File: src/rtl/count_down_timer_pkg.sv
// Shared types and constants for the count-down timer slice.
package count_down_timer_pkg;

   localparam int DEFAULT_WIDTH = 24;

   typedef enum logic [1:0] {
      IDLE  = 2'd0,
      RUN   = 2'd1,
      PAUSE = 2'd2
   } state_t;

   // Width of a phase counter that must hold values 0 .. div-1 (at least 1 bit).
   function automatic int unsigned div_cnt_width(input int unsigned div);
      return (div > 1) ? $clog2(div) : 1;
   endfunction

endpackage

File: src/rtl/count_down_timer_if.sv
// Control/status bundle of the count-down timer: the master drives load,
// load_val, start and stop; the slave (the timer) returns count_out, busy,
// done and zero.
interface count_down_timer_if
   import count_down_timer_pkg::*;
#(
   parameter int WIDTH = DEFAULT_WIDTH
) ();

   logic             load;
   logic [WIDTH-1:0] load_val;
   logic             start;
   logic             stop;
   logic [WIDTH-1:0] count_out;
   logic             busy;
   logic             done;
   logic             zero;

   modport master (
      output load, load_val, start, stop,
      input  count_out, busy, done, zero
   );

   modport slave (
      input  load, load_val, start, stop,
      output count_out, busy, done, zero
   );

endinterface

File: src/rtl/count_down_timer_tick_div.sv
// Prescaler for the count-down timer: emits a one-cycle tick every DIV clocks
// while clear is low; clear restarts the phase so the first tick after clear
// falls DIV edges after the last cleared edge.
module tick_div
   import count_down_timer_pkg::*;
#(
   parameter int unsigned DIV = 1
) (
   input  logic clk,
   input  logic reset,
   input  logic clear,
   output logic tick
);

   localparam int unsigned   CW   = div_cnt_width(DIV);
   localparam logic [CW-1:0] LAST = CW'(DIV - 1);

   logic [CW-1:0] phase;

   assign tick = !clear && (phase == LAST);

   // Phase counter: held at zero while cleared, wraps after the last phase.
   always_ff @(posedge clk or negedge reset) begin
      if (!reset) begin
         phase <= '0;
      end else if (clear || phase == LAST) begin
         phase <= '0;
      end else begin
         phase <= phase + CW'(1);
      end
   end

endmodule

File: src/rtl/count_down_timer.sv
// Count-down timer with IDLE/RUN/PAUSE control, DIV-cycle prescaler and a
// one-cycle done pulse on terminal count.
// Optional feature macro: DOWNCOUNT_AUTORELOAD_EN -- when defined, the terminal
// count reloads the last loaded value and keeps running instead of stopping.
module count_down_timer
   import count_down_timer_pkg::*;
#(
   parameter int          WIDTH = DEFAULT_WIDTH,
   parameter int unsigned DIV   = 1
) (
   input  logic              clk,
   input  logic              reset,
   count_down_timer_if.slave bus
);

   state_t           state;
   logic [WIDTH-1:0] count;
   logic             busy_q;
   logic             done_q;
   logic             tick;
   logic             clear;
`ifdef DOWNCOUNT_AUTORELOAD_EN
   logic [WIDTH-1:0] reload;
`endif

   // The prescaler only runs in RUN; holding it clear elsewhere restarts the
   // phase on every entry to RUN.
   assign clear = (state != RUN);

   tick_div #(
      .DIV (DIV)
   ) u_tick_div (
      .clk   (clk),
      .reset (reset),
      .clear (clear),
      .tick  (tick)
   );

   assign bus.count_out = count;
   assign bus.busy      = busy_q;
   assign bus.done      = done_q;
   assign bus.zero      = (count == '0);

   // Control FSM with count, busy and done registered alongside the state.
   always_ff @(posedge clk or negedge reset) begin
      if (!reset) begin
         state  <= IDLE;
         count  <= '0;
         busy_q <= 1'b0;
         done_q <= 1'b0;
`ifdef DOWNCOUNT_AUTORELOAD_EN
         reload <= '0;
`endif
      end else begin
         done_q <= 1'b0;
         if (bus.load) begin
            count  <= bus.load_val;
            state  <= IDLE;
            busy_q <= 1'b0;
`ifdef DOWNCOUNT_AUTORELOAD_EN
            reload <= bus.load_val;
`endif
         end else begin
            case (state)
               IDLE: begin
                  if (bus.start && count != '0) begin
                     state  <= RUN;
                     busy_q <= 1'b1;
                  end
               end
               RUN: begin
                  if (bus.stop) begin
                     state  <= PAUSE;
                     busy_q <= 1'b0;
                  end else if (count == '0) begin
                     // Never decrement through zero; fall back to IDLE.
                     state  <= IDLE;
                     busy_q <= 1'b0;
                  end else if (tick) begin
                     if (count == WIDTH'(1)) begin
                        done_q <= 1'b1;
`ifdef DOWNCOUNT_AUTORELOAD_EN
                        if (reload != '0) begin
                           count <= reload;
                        end else begin
                           count  <= '0;
                           state  <= IDLE;
                           busy_q <= 1'b0;
                        end
`else
                        count  <= '0;
                        state  <= IDLE;
                        busy_q <= 1'b0;
`endif
                     end else begin
                        count <= count - WIDTH'(1);
                     end
                  end
               end
               PAUSE: begin
                  if (bus.start) begin
                     state  <= RUN;
                     busy_q <= 1'b1;
                  end
               end
               default: begin
                  state  <= IDLE;
                  busy_q <= 1'b0;
               end
            endcase
         end
      end
   end

endmodule
File: src/flat_wrapper.sv
// flat-port wrapper written by rule: the top's interface ports become plain ports
module count_down_timer_flat import count_down_timer_pkg::*;
#(
   parameter int          WIDTH = DEFAULT_WIDTH,
   parameter int unsigned DIV   = 1
)
  (clk, reset, bus_load, bus_load_val, bus_start, bus_stop, bus_count_out, bus_busy, bus_done, bus_zero);
  count_down_timer_if #(.WIDTH(WIDTH)) bus_i ();
  input  logic clk;
  input  logic reset;
  input wire logic [$bits(bus_i.load)-1:0] bus_load;
  input wire logic [$bits(bus_i.load_val)-1:0] bus_load_val;
  input wire logic [$bits(bus_i.start)-1:0] bus_start;
  input wire logic [$bits(bus_i.stop)-1:0] bus_stop;
  output wire logic [$bits(bus_i.count_out)-1:0] bus_count_out;
  output wire logic [$bits(bus_i.busy)-1:0] bus_busy;
  output wire logic [$bits(bus_i.done)-1:0] bus_done;
  output wire logic [$bits(bus_i.zero)-1:0] bus_zero;
  assign bus_i.load = bus_load;
  assign bus_i.load_val = bus_load_val;
  assign bus_i.start = bus_start;
  assign bus_i.stop = bus_stop;
  assign bus_count_out = bus_i.count_out;
  assign bus_busy = bus_i.busy;
  assign bus_done = bus_i.done;
  assign bus_zero = bus_i.zero;
  count_down_timer #(.WIDTH(WIDTH), .DIV(DIV)) u_core (.clk(clk), .reset(reset), .bus(bus_i));
endmodule
File: config.mk
export PLATFORM = ihp-sg13g2
export DESIGN_NAME = count_down_timer_flat
export DESIGN_NICKNAME = d
export VERILOG_FILES = /design/src/rtl/count_down_timer_pkg.sv /design/src/rtl/count_down_timer_if.sv /design/src/rtl/count_down_timer_tick_div.sv /design/src/rtl/count_down_timer.sv /design/src/flat_wrapper.sv
export SDC_FILE = /design/constraint.sdc
export NUM_CORES = 1
export LEC_CHECK = 0
export ABC_AREA = 1
export ABC_CLOCK_PERIOD_IN_PS = 1200
export BUFFER_PORTS_ARGS = -buffer_cell sg13g2_buf_2
export CORE_ASPECT_RATIO = 1.5
export CORE_MARGIN = 30
export CORE_UTILIZATION = 30
export DETAILED_ROUTE_END_ITERATION = 7
export SYNTH_ARGS = -nofsm -noshare
export SYNTH_HDL_FRONTEND = slang
export SYNTH_HIERARCHICAL = 1
export SYNTH_SLANG_ARGS = --single-unit
export TNS_END_PERCENT = 10
File: constraint.sdc
create_clock -name clk -period 1.2 [get_ports clk]
set_input_delay 0 -clock clk [delete_from_list [all_inputs] [get_ports clk]]
set_output_delay 0 -clock clk [all_outputs]
set_load 0.05 [all_outputs]
[Word-level counts from Yosys, hierarchy flattened]
Index checks and enable logic that the tools add are counted.
W data, S select, Z words.
Word-level totals
  register bits: 29
  output and inout port bits: 27
  logic and storage cells: 58
Operators by class
  add/sub/neg operators: 2
  equality and inequality tests: 10
  muxes and demuxes: 29
  bitwise gates (word level): 1
  reduce and logical (&&, ||, !) cells: 11
Operator list (number)
  $mux W24: 6
  $eq A24 B1 Y1 const B: 1
  $logic_not A24 Y1: 1
  $reduce_bool A24 Y1: 1
  $sub A24 B1 Y24 const B: 1
  $mux W1: 14
  $mux W2: 7
  $ne A5 B4 Y1 const B: 2
  $reduce_and A4 Y1: 2
  $pmux W2 S3: 1
  $ne A2 B2 Y1 const B: 2
  $reduce_bool A2 Y1: 2
  $ne A3 B2 Y1 const B: 1
  $ne A3 B3 Y1 const B: 1
  $pmux W1 S3: 1
  $eq A2 B1 Y1 const B: 1
  $eq A2 B2 Y1 const B: 1
  $logic_and A1 B1 Y1: 2
  $logic_not A2 Y1: 1
  $ne A2 B1 Y1 const B: 1
  $add A1 B1 Y1 const B: 1
  $logic_not A1 Y1: 1
  $logic_or A1 B1 Y1: 1
  $not A1 Y1: 1

[Logic depth before layout (Yosys ltp)]
Gate-level depths: netlist of run 1.
  depth in word-level cells: 8
  mapped depth: 12

[By module]
The synthesis of run 1 kept the hierarchy.
By module, submodules not included
  count_down_timer: times used 1, cells an instance 255, area an instance 3167.9 sq um, sequential area each 1322.7 sq um
  tick_div: times used 1, cells an instance 1, area an instance 7.3 sq um, sequential area each 0.0 sq um

[Worst setup path before layout of run 1]
Ideal clock, no wire load.
  path type: flip-flop to flip-flop
  start point: register u_core.count[0], in the netlist u_core/bus.count_out[0]
  end point: register u_core.count[7], in the netlist u_core/bus.count_out[7]
  library setup time: 0.125 ns
  data arrival time: 1.303 ns
  path slack: -0.228 ns
  stages on the path, launching flop included: 13
  buffers on the path: 2
  clock period less this slack: 1.428 ns
  path through: dfrbpq_1 -> nor2_2 -> nand2_2 -> nor2b_2 -> nand2_2 -> nor2_2 -> nand2_2 -> nand2_2 -> nand2_2 -> buf_4 -> buf_8 -> nor2_1 -> a21oi_1
On the way
  longest elaborated chain between the ends: 7
RTL lines
  start, declared: line count_down_timer.sv:17  | logic [WIDTH-1:0] count;
  start signal, assigned: line count_down_timer.sv:57  | count <= bus.load_val;
  start signal, assigned: line count_down_timer.sv:96  | count <= count - WIDTH'(1);
  $sub A24 B1 Y24 / $eq A24 B1 Y1 (equally long branches): line count_down_timer.sv:96, count_down_timer.sv:80
  $mux W24: line count_down_timer.sv:80  | if (count == WIDTH'(1)) begin
  $mux W24: line count_down_timer.sv:79  | end else if (tick) begin
  $mux W24: line count_down_timer.sv:75  | end else if (count == '0) begin
  $mux W24: line count_down_timer.sv:72  | if (bus.stop) begin
  $mux W24: line count_down_timer.sv:64  | case (state)
  $mux W24: line count_down_timer.sv:56  | if (bus.load) begin
Several ways; a longest one is shown, not always the timed one. The select of a mux whose other input is x is not followed.
A chain may end at the register's enable or synchronous reset.

[Worst setup path in the final report of run 1]
  start point: register u_core.count[2], in the netlist u_core/bus.count_out[2]
  end point: register u_core.count[2], in the netlist u_core/bus.count_out[2]
Same word-level chain as after synthesis.

==> results_dict.tcl, run 1 <==
set metrics [dict create \
    initial_core_util_pct 30.5 \
    cp_cell_sequence "nor2_2 > nand2_2 > nor2b_2 > nand2_2 > nor2_2 > nand2_2 > nand2_2 > nand2_2 > buf_8 > buf_2 > o21ai_1" \
    nets 409 \
    timing.critical_path.mode_cell "nand2_2" \
    rows 33 \
    total_power_mw 2.43 \
    pre_cts_ws_ns -0.0513 \
    grt_pass1_vias 2042 \
    fin_ws_ns -0.00720 \
    netlist_area_um2 3180 \
    ant_nets 0 \
    yosys-top-cells-area "dfrbpq_1, nand2_1, nand3_1" \
    dp.cells 355 \
    slew_headroom_pct 90.2 \
    wl_mm 9.11 \
    final.setup.tns_ns -0.0150 \
    overflow 0 \
    synth-warning-count 5 \
    muxShareOfSynthArea_pct 0 \
    design_area_um2 4480 \
    clk_latency_ns 0.20 \
    arrival_ns 1.28 \
    crit_path_max_fanout 8 \
    crit_type "register to register" \
    fmax_mhz 828 \
    yosysTopAreaCell "dfrbpq_1" \
    clk_pin_slew_ns 0.06 \
    slew_viol_final 0 \
    worst_pin_slew_ns 0.245 \
    clockBufferDepth 2 \
    cp_slowest_stage_delay_ns 0.21 \
    mostFrequentLayoutCells "nand2_1, buf_2, buf_1" \
    fanout_violations 0 \
    cp_slowest_cell "dfrbpq_2" \
    synth_compound_area_share_pct 10.1 \
    dpl_cell_area_um2 4040 \
    critPathCaptureType "register" \
    seq_area_frac_synth_pct 41.7 \
    path_buf_inv 2 \
    synth_top_area_share_pct 41.7 \
    cts_tree "built" \
    dp_hpwl_mm 7.44 \
    track_usage_pct 4.58 \
    netlist-cell-type-count 25 \
    port_buffers 55 \
    synth_comb_area_leader "simple AND/OR/NAND/NOR gates" \
    ir_drop_v 0.00381 \
    htreeDepth 2 \
    wl_per_cell_um 23.9 \
    via_count 2035 \
    synth_seq_cells 27 \
    die_y_um 186 \
    synth-simple-area-share_pct 39.8 \
    antennaDiodeCount 0 \
    routabilityCongestion 0.501 \
    syn_area_per_cell_um2 12.4 \
    cts_buffers 5 \
    core_um2 10400 \
    cap_violations 0 \
    final_common_cell "nand2_1" \
    vias_per_cell 5.34 \
    setup_violations 4 \
    violations "setup timing" \
    die_w_um 144 \
    hp-class "input port to register" \
    synthCells 256 \
    rsz0062_at_grt "yes" \
    areaGrowthSynthToFinish_pct 41.2 \
    syn_nets 285 \
    stdcell_count 381 \
    route.detailed.drc 0 \
    status "finished with violations" \
    power_density_nw_per_um2 543 \
    skew_ns 0.00658 \
    grt_antenna_before_repair 0 \
    clock_tree.root_cell "buf_4" \
    period_share_pct 101 \
    taps 0 \
    cp_top_family "simple AND/OR/NAND/NOR gates" \
    start_kind "register" \
    grt_max_degree 9 \
    yosys.area_share.xor_xnor_pct 0.457 \
    power.leakage_nw 385 \
    finalHoldViolCount 0 \
    fin_util_pct 43.0 \
    min_period_ns 1.21 \
    drtPass1Iterations 4 \
    drt_iter0_markers 135 \
    holdWs_ns 0.0156 \
    clock_sinks 27 \
    ios 56 \
    grt_pass1_wl_mm 13.7 \
    dieArea_um2 26800 \
    post_route_cells_drive_above_1_share_pct 26.8 \
    required_ns 1.28 \
]
synth_stat cells:
cell type  number
nand3_1        24
buf_4           1
buf_2           1
nand2b_1       10
inv_2           2
xnor2_1         1
and3_1          1
nand3b_1        3
buf_1           4
nor2_2          3
nor2b_1         2
nand2_1        69
a22oi_1         2
nand2_2         5
nand4_1         1
nor3_1          5
a21oi_1        15
or2_1           1
buf_8           1
nor2b_2         1
inv_1          30
o21ai_1        18
nor2_1         28
dfrbpq_1       27
nor3_2          1
layer usage:
layer   vias up  share of wire (%)  track usage, %  wire length [µm]
Metal5        -                  0               0                 0
Metal2      900                 60            13.2              5480
Metal3       49                 37            6.00              3340
Metal4        0                3.1           0.155               284
Metal1     1086                  -               -                 -
cell families after synthesis:
kind of cell / after synthesis
AO/OA/AOI/OAI: 35
XOR/XNOR: 1
buffers and inverters: 39
flip-flops: 27
AND/OR/NAND/NOR: 154
power breakdown:
part / internal (mW) / total, mW / switching, mW
Clock: 0.176 / 0.400 / 0.223
Combinational: 0.245 / 0.660 / 0.415
Sequential: 1.33 / 1.37 / 0.0478
flip-flops by register name (all words and copies together) (netlist names):
register	count
u_core/bus.count_out	24
u_core/bus.done	1
u_core/state	1
u_core/bus.busy	1
repair_timing:
item	CTS	global route
gates resized for setup	2	19
pin swaps	1	4
hold buffers	13	0
setup buffers	4	1
setup endpoints to repair	22	26
hold endpoints to repair	13	0
layout make-up:
| type | count | area (µm²) |
|---|---|---|
| Clock buffer | 7 | 87.1 |
| Clock inverter | 1 | 5.44 |
| Fill cell | 710 | 5930 |
| Inverter | 32 | 185 |
| Multi-Input combinational cell | 190 | 1630 |
| Sequential cell | 27 | 1340 |
| Timing Repair Buffer | 124 | 1230 |
final timing paths:
path                                    startpoint                  endpoint  slack, ns  cells past startpoint
setup / recovery           u_core/bus.count_out[2]   u_core/bus.count_out[2]     -0.007                     11
hold / removal                     bus_load_val[7]   u_core/bus.count_out[7]       0.02                      3
setup reg to reg           u_core/bus.count_out[2]   u_core/bus.count_out[2]     -0.007                     11
hold reg to reg                    u_core/state[1]           u_core/state[1]       0.31                      2
max in group asynchronous                    reset  u_core/bus.count_out[15]       0.83                      2
min in group asynchronous                    reset   u_core/bus.count_out[0]       0.05                      1
tightest hold or removal path: stages:
cell and delay [ns]:
buf_2 0.06, o21ai_1 0.08, a21oi_1 0.05
(Power assumes the default switching activity.)
==> inputs of run 2 (changes only) <==
Settings changed: ABC_AREA 1 to default.
==> results_dict.tcl, run 2 <==
set metrics [dict create \
    final_common_cell "buf_1" \
    synth_comb_area_leader "simple AND/OR/NAND/NOR gates" \
    crit_path_max_fanout 4 \
    syn_area_per_cell_um2 15.1 \
    pwr-share-clk_pct 16.6 \
    fanout_violations 0 \
    switchingPower_uw 551 \
    via_count 1972 \
    vias_per_cell 5.51 \
    synthMostInstantiatedCell "dfrbpq_1" \
    clock_tree.root_cell "buf_4" \
    fmax_mhz 772 \
    grt_max_degree 9 \
    hold_path_end "u_core/bus.count_out[2]" \
    arrival_ns 1.30 \
    skew_ns 0.00577 \
    p_int_mw 1.67 \
    power_density_nw_per_um2 483 \
    dp_hpwl_mm 7.21 \
    start_kind "register" \
    setup_violations 25 \
    r2r-end "u_core/bus.count_out[4]" \
    clock_sinks 27 \
    yosysTopAreaCell "dfrbpq_1" \
    required_ns 1.20 \
    wl_mm 8.69 \
    drt_iter0_markers 96 \
    cp_top_family "simple AND/OR/NAND/NOR gates" \
    slew_viol_final 0 \
    die_w_um 143 \
    hold_depth 3 \
    critPathCaptureType "primary output" \
    netlist_area_um2 3080 \
    holdWs_ns 0.000403 \
    ir_drop_v 0.00289 \
    wl_per_cell_um 24.3 \
    crit_type "register to primary output" \
    core_um2 9930 \
    grt_antenna_before_repair 0 \
    hp-class "input port to register" \
    power.leakage_nw 355 \
    synth-warning-count 5 \
    grt_pass1_vias 2065 \
    post_route_cells_drive_above_1_share_pct 25.7 \
    synth-simple-area-share_pct 33.4 \
    synth_seq_cells 27 \
    overflow 0 \
    cts_buffers 5 \
    largest_reg_flops 24 \
    rows 32 \
    taps 0 \
    drtPass1Iterations 4 \
    htreeDepth 2 \
    seq_power_share_pct 59.7 \
    ys_top_cells_by_count "dfrbpq_1, o21ai_1, nand2_1, nor2_1, nor3_1" \
    worst_pin_slew_ns 0.224 \
    areaGrowthSynthToFinish_pct 49.5 \
    synth_compound_area_share_pct 13.3 \
    dieArea_um2 26300 \
    fin_util_pct 46.3 \
    die_y_um 184 \
    clk_pin_slew_ns 0.05 \
    synth_top_area_share_pct 43.0 \
    ios 56 \
    hp-start "bus_load_val[2]" \
    track_usage_pct 4.54 \
    route.detailed.drc 0 \
    timing.critical_path.mode_cell "buf_1" \
    yosys.area_share.xor_xnor_pct 3.77 \
    rsz0062_at_grt "yes" \
    ant_nets 0 \
    violations "setup timing" \
    yosys-top-cells-area "dfrbpq_1, o21ai_1, nand2_1" \
    total_power_mw 2.22 \
    path_buf_inv 5 \
    fin_ws_ns -0.0960 \
    pre_cts_ws_ns -0.106 \
    netlist-cell-type-count 31 \
    antennaDiodeCount 0 \
    min_period_ns 1.30 \
    r2r_slack_ns -0.09 \
    slew_headroom_pct 91.1 \
    p_comb_share_pct 23.8 \
    syn_nets 233 \
    synthCells 204 \
    finalHoldViolCount 0 \
    routabilityCongestion 0.498 \
    cts_tree "built" \
    status "finished with violations" \
    nets 386 \
    cp_slowest_cell "dfrbpq_1" \
    seq_area_frac_synth_pct 43.0 \
    initial_core_util_pct 31.0 \
    muxShareOfSynthArea_pct 1.18 \
    clk_latency_ns 0.20 \
    switching_share_pct 24.8 \
    mostFrequentLayoutCells "buf_1, buf_2, dfrbpq_1" \
    cp_cell_sequence "nor4_2 > buf_2 > nand4_1 > buf_1 > or2_2 > inv_4 > buf_1 > buf_8" \
    period_share_pct 108 \
    clockBufferDepth 2 \
    port_buffers 55 \
    cp_slowest_stage_delay_ns 0.19 \
    grt_pass1_wl_mm 13.4 \
    r2r_cells 8 \
    cap_violations 0 \
    r2r_start "u_core/bus.count_out[20]" \
    synth-main-ff-cell "dfrbpq_1" \
]
==> run 2: cell count changes after synthesis, sizes merged, moves of 6 or more <==
cell    delta
nand2     -54
a22oi      +7
nand3     -15
inv       -20
or2        +6
or4        +7
nand4      +6
nor4      +10
nand2b     -7
nor3       +6
nor2      -17
a21oi      -6
==> run 2: final cells by class <==
| cell class | instances | area (µm²) |
|---|---|---|
| multi-input cells | 156 | 1670 |
| flip-flops and latches | 27 | 1330 |
| clock buffers | 7 | 87.1 |
| clock inverters | 1 | 5.44 |
| fillers | 626 | 5330 |
| repair buffers | 155 | 1440 |
| inverters | 12 | 78.0 |
==> run 2: timing repair <==
action                     in CTS  in global routing
pin swaps                      13                  8
hold buffers                   16                  1
hold endpoints to repair       16                  1
setup endpoints to repair      25                 27
setup buffers                   5                  3
resized for setup              12                  4
==> run 2: how the worst max path moves through the flow <==
stage / startpoint / to / slack (ns) / depth (start not counted)
final: u_core/bus.count_out[20] / bus_zero / -0.1 / 8
after global routing: u_core/bus.count_out[17] / u_core/bus.count_out[4] / -0.18 / 8
after CTS: u_core/bus.count_out[20] / u_core/bus.count_out[4] / -0.09 / 8
after detailed placement: u_core/bus.busy / u_core/bus.count_out[22] / -0.11 / 9
after global placement: u_core/bus.count_out[4] / u_core/bus.count_out[4] / -0.07 / 6
after floorplan: u_core/bus.busy / u_core/bus.count_out[8] / -0.22 / 9
==> run 2: worst reg2reg max path, stage by stage, from the launching register on <==
cell,delay (ns)
dfrbpq_1,0.19
nor4_2,0.14
buf_2,0.11
nand4_1,0.17
buf_1,0.12
buf_2,0.08
o21ai_1,0.15
xor2_1,0.15
o21ai_1,0.06
==> run 2: metal layers <==
layer,routed length (µm),track usage (%)
Metal5,26,0
Metal4,301,0
Metal3,3390,6.55
Metal2,4970,12.2
==> run 2: kinds of logic (layout without fill, tap and decap cells) <==
family	after synthesis	after routing
flip-flops	27	27
XOR/XNOR	8	8
AND/OR/NAND/NOR	104	104
AO/OA/AOI/OAI	42	42
multiplexers	2	2
buffers and inverters	21	175
==> run 2: stage by stage <==
step	cells	area, µm²	TNS, ns
after floorplan	204	3110	-3.40
after global placement	325	4060	-0.487
after detailed placement	325	4060	-0.895
after CTS	354	4530	-0.624
after global routing	358	4600	-3.57
final	358	4600	-1.31
==> run 2: power by group through the flow <==
| stage | Combinational (mW) | Sequential (mW) | Clock (mW) |
|---|---|---|---|
| 4_1_cts | 0.528 | 1.32 | 0.381 |
| 5_1_grt | 0.574 | 1.33 | 0.418 |
| 6_report | 0.528 | 1.32 | 0.368 |
| 2_1_floorplan | 0.140 | 1.48 | 0 |
| 3_5_place_dp | 0.491 | 1.33 | 0 |
| 3_3_place_gp | 0.487 | 1.33 | 0 |
==> inputs of run 3 (changes only) <==
Settings changed: ABC_AREA from default to 1, PLACE_DENSITY_LB_ADDON from default to 0.15.
==> results_dict.tcl, run 3 (synthesis gave the netlist of run 1 again) <==
set metrics [dict create \
    status "finished with violations" \
    violations "setup timing" \
    port_buffers 55 \
    clock_tree.root_cell "buf_4" \
    initial_core_util_pct 30.5 \
    cp_top_family "simple AND/OR/NAND/NOR gates" \
    grt_pass1_vias 2035 \
    cp_slowest_cell "dfrbpq_2" \
    grt_pass1_wl_mm 13.1 \
    dieArea_um2 26800 \
    nets 417 \
    grt_max_degree 9 \
    start_kind "register" \
    cts_tree "built" \
    route.detailed.drc 0 \
    htreeDepth 2 \
    wl_metal3_mm 3.51 \
    antennaDiodeCount 0 \
    cp_slowest_stage_delay_ns 0.20 \
    min_period_ns 1.22 \
    metal2_length_mm 5.09 \
    power.leakage_nw 382 \
    ios 56 \
    r2r_start "u_core/bus.count_out[2]" \
    track_usage_pct 4.46 \
    fin_util_pct 44.4 \
    grt_antenna_before_repair 0 \
    critPathCaptureType "register" \
    r2r_cells 12 \
    clk_pin_slew_ns 0.05 \
    areaGrowthSynthToFinish_pct 45.6 \
    slew_viol_final 0 \
    power_density_nw_per_um2 526 \
    metal4_length_um 194 \
    clock_sinks 27 \
    via_count 1973 \
    cp_cell_sequence "nor2_2 > nand2_2 > nor2b_2 > nand2_2 > nor2_2 > nand2_2 > nand2_2 > nand2_2 > inv_4 > buf_8 > o21ai_1 > nand2_1" \
    r2r-end "u_core/bus.count_out[14]" \
    dp_hpwl_mm 7.31 \
    fanout_violations 0 \
    vias_per_cell 5.07 \
    clk_latency_ns 0.20 \
    required_ns 1.29 \
    hp-class "input port to register" \
    hp-start "bus_load_val[9]" \
    slew_headroom_pct 89.8 \
    worst_pin_slew_ns 0.256 \
    drtPass1Iterations 4 \
    largest_reg_flops 24 \
    fill_cells 687 \
    rows 33 \
    overflow 0 \
    post_route_cells_drive_above_1_share_pct 28.8 \
    ant_nets 0 \
    clockBufferDepth 2 \
    r2r_slack_ns -0.02 \
    fin_ws_ns -0.0175 \
    period_share_pct 101 \
    die_y_um 186 \
    timing.critical_path.mode_cell "nand2_2" \
    rsz0062_at_grt "yes" \
    cap_violations 0 \
    fmax_mhz 821 \
    final_common_cell "nand2_1" \
    path_buf_inv 2 \
    ir_drop_v 0.00458 \
    mostFrequentLayoutCells "nand2_1, buf_2, buf_1" \
    arrival_ns 1.30 \
    hold_depth 3 \
    hold_path_end "u_core/bus.count_out[9]" \
    core_um2 10400 \
    taps 0 \
    finalHoldViolCount 0 \
    total_power_mw 2.43 \
    wl_mm 8.79 \
    crit_type "register to register" \
    wl_per_cell_um 22.6 \
    die_w_um 144 \
    routabilityCongestion 0.516 \
    crit_path_max_fanout 6 \
    skew_ns 0.00646 \
    drt_iter0_markers 81 \
    cts_buffers 5 \
    setup_violations 5 \
]
-- run 3: cell type report --
type / instances / area [µm²] / share of cell area, %
Clock buffer: 7 / 87.1 / 1.88
Clock inverter: 1 / 5.44 / 0.118
Inverter: 32 / 189 / 4.08
Multi-Input combinational cell: 190 / 1670 / 36.1
Timing Repair Buffer: 132 / 1330 / 28.8
Sequential cell: 27 / 1340 / 28.9
-- run 3: timing repair --
item	4_1_cts	5_1_grt
endpoints found under the setup margin	24	26
setup buffers	1	7
gates resized for setup	3	33
endpoints found under the hold margin	13	0
hold buffers	13	0
cloned	0	0
pin swaps	1	6
-- run 3: where the power goes --
part	switching [mW]	internal, mW
Sequential	0.0365	1.33
Combinational	0.431	0.269
Clock	0.192	0.175
Total	0.659	1.77
-- run 3: routing by layer --
| layer | vias up | GRT usage, % | share of wire [%] |
|---|---|---|---|
| Metal5 | - | 0 | 0 |
| Metal4 | 0 | 0 | 2.2 |
| Metal3 | 23 | 6.40 | 40 |
| Metal2 | 847 | 12.2 | 58 |
| Metal1 | 1103 | - | - |
-- run 3: worst register-to-register path: cells and delay by family (launching register included) --
kind                   cells  stage delay [ns]
flip-flops                 1             0.20
buffers and inverters      2             0.19
AND/OR/NAND/NOR            9             0.67
AO/OA/AOI/OAI              1             0.06
-- run 3: worst max-delay path by stage --
| stage | start | to | slack, ns | cells past startpoint |
|---|---|---|---|---|
| 6_report | u_core/bus.count_out[2] | u_core/bus.count_out[14] | -0.02 | 12 |
| 5_1_grt | u_core/bus.count_out[1] | u_core/bus.count_out[14] | -0.11 | 12 |
| 4_1_cts | u_core/bus.count_out[3] | u_core/bus.count_out[22] | -0.01 | 12 |
| 3_5_place_dp | u_core/bus.count_out[17] | u_core/bus.count_out[3] | -0.09 | 10 |
| 3_3_place_gp | u_core/bus.count_out[17] | u_core/bus.count_out[3] | -0.05 | 10 |
| 2_1_floorplan | u_core/bus.count_out[0] | u_core/bus.count_out[7] | -0.15 | 12 |
-- run 3: through the flow --
stage	cell area [µm²]	TNS, ns	hold slack [ns]	std cells	setup slack, ns
after CTS	4380	-0.0604	0.00687	382	-0.0132
after floorplan	3190	-2.15	0.0970	256	-0.147
after global placement	4050	-0.405	0.179	360	-0.0515
after global routing	4620	-1.87	0.00638	389	-0.108
after detailed placement	4050	-0.944	0.184	360	-0.0882
final	4620	-0.0321	0.00468	389	-0.0175
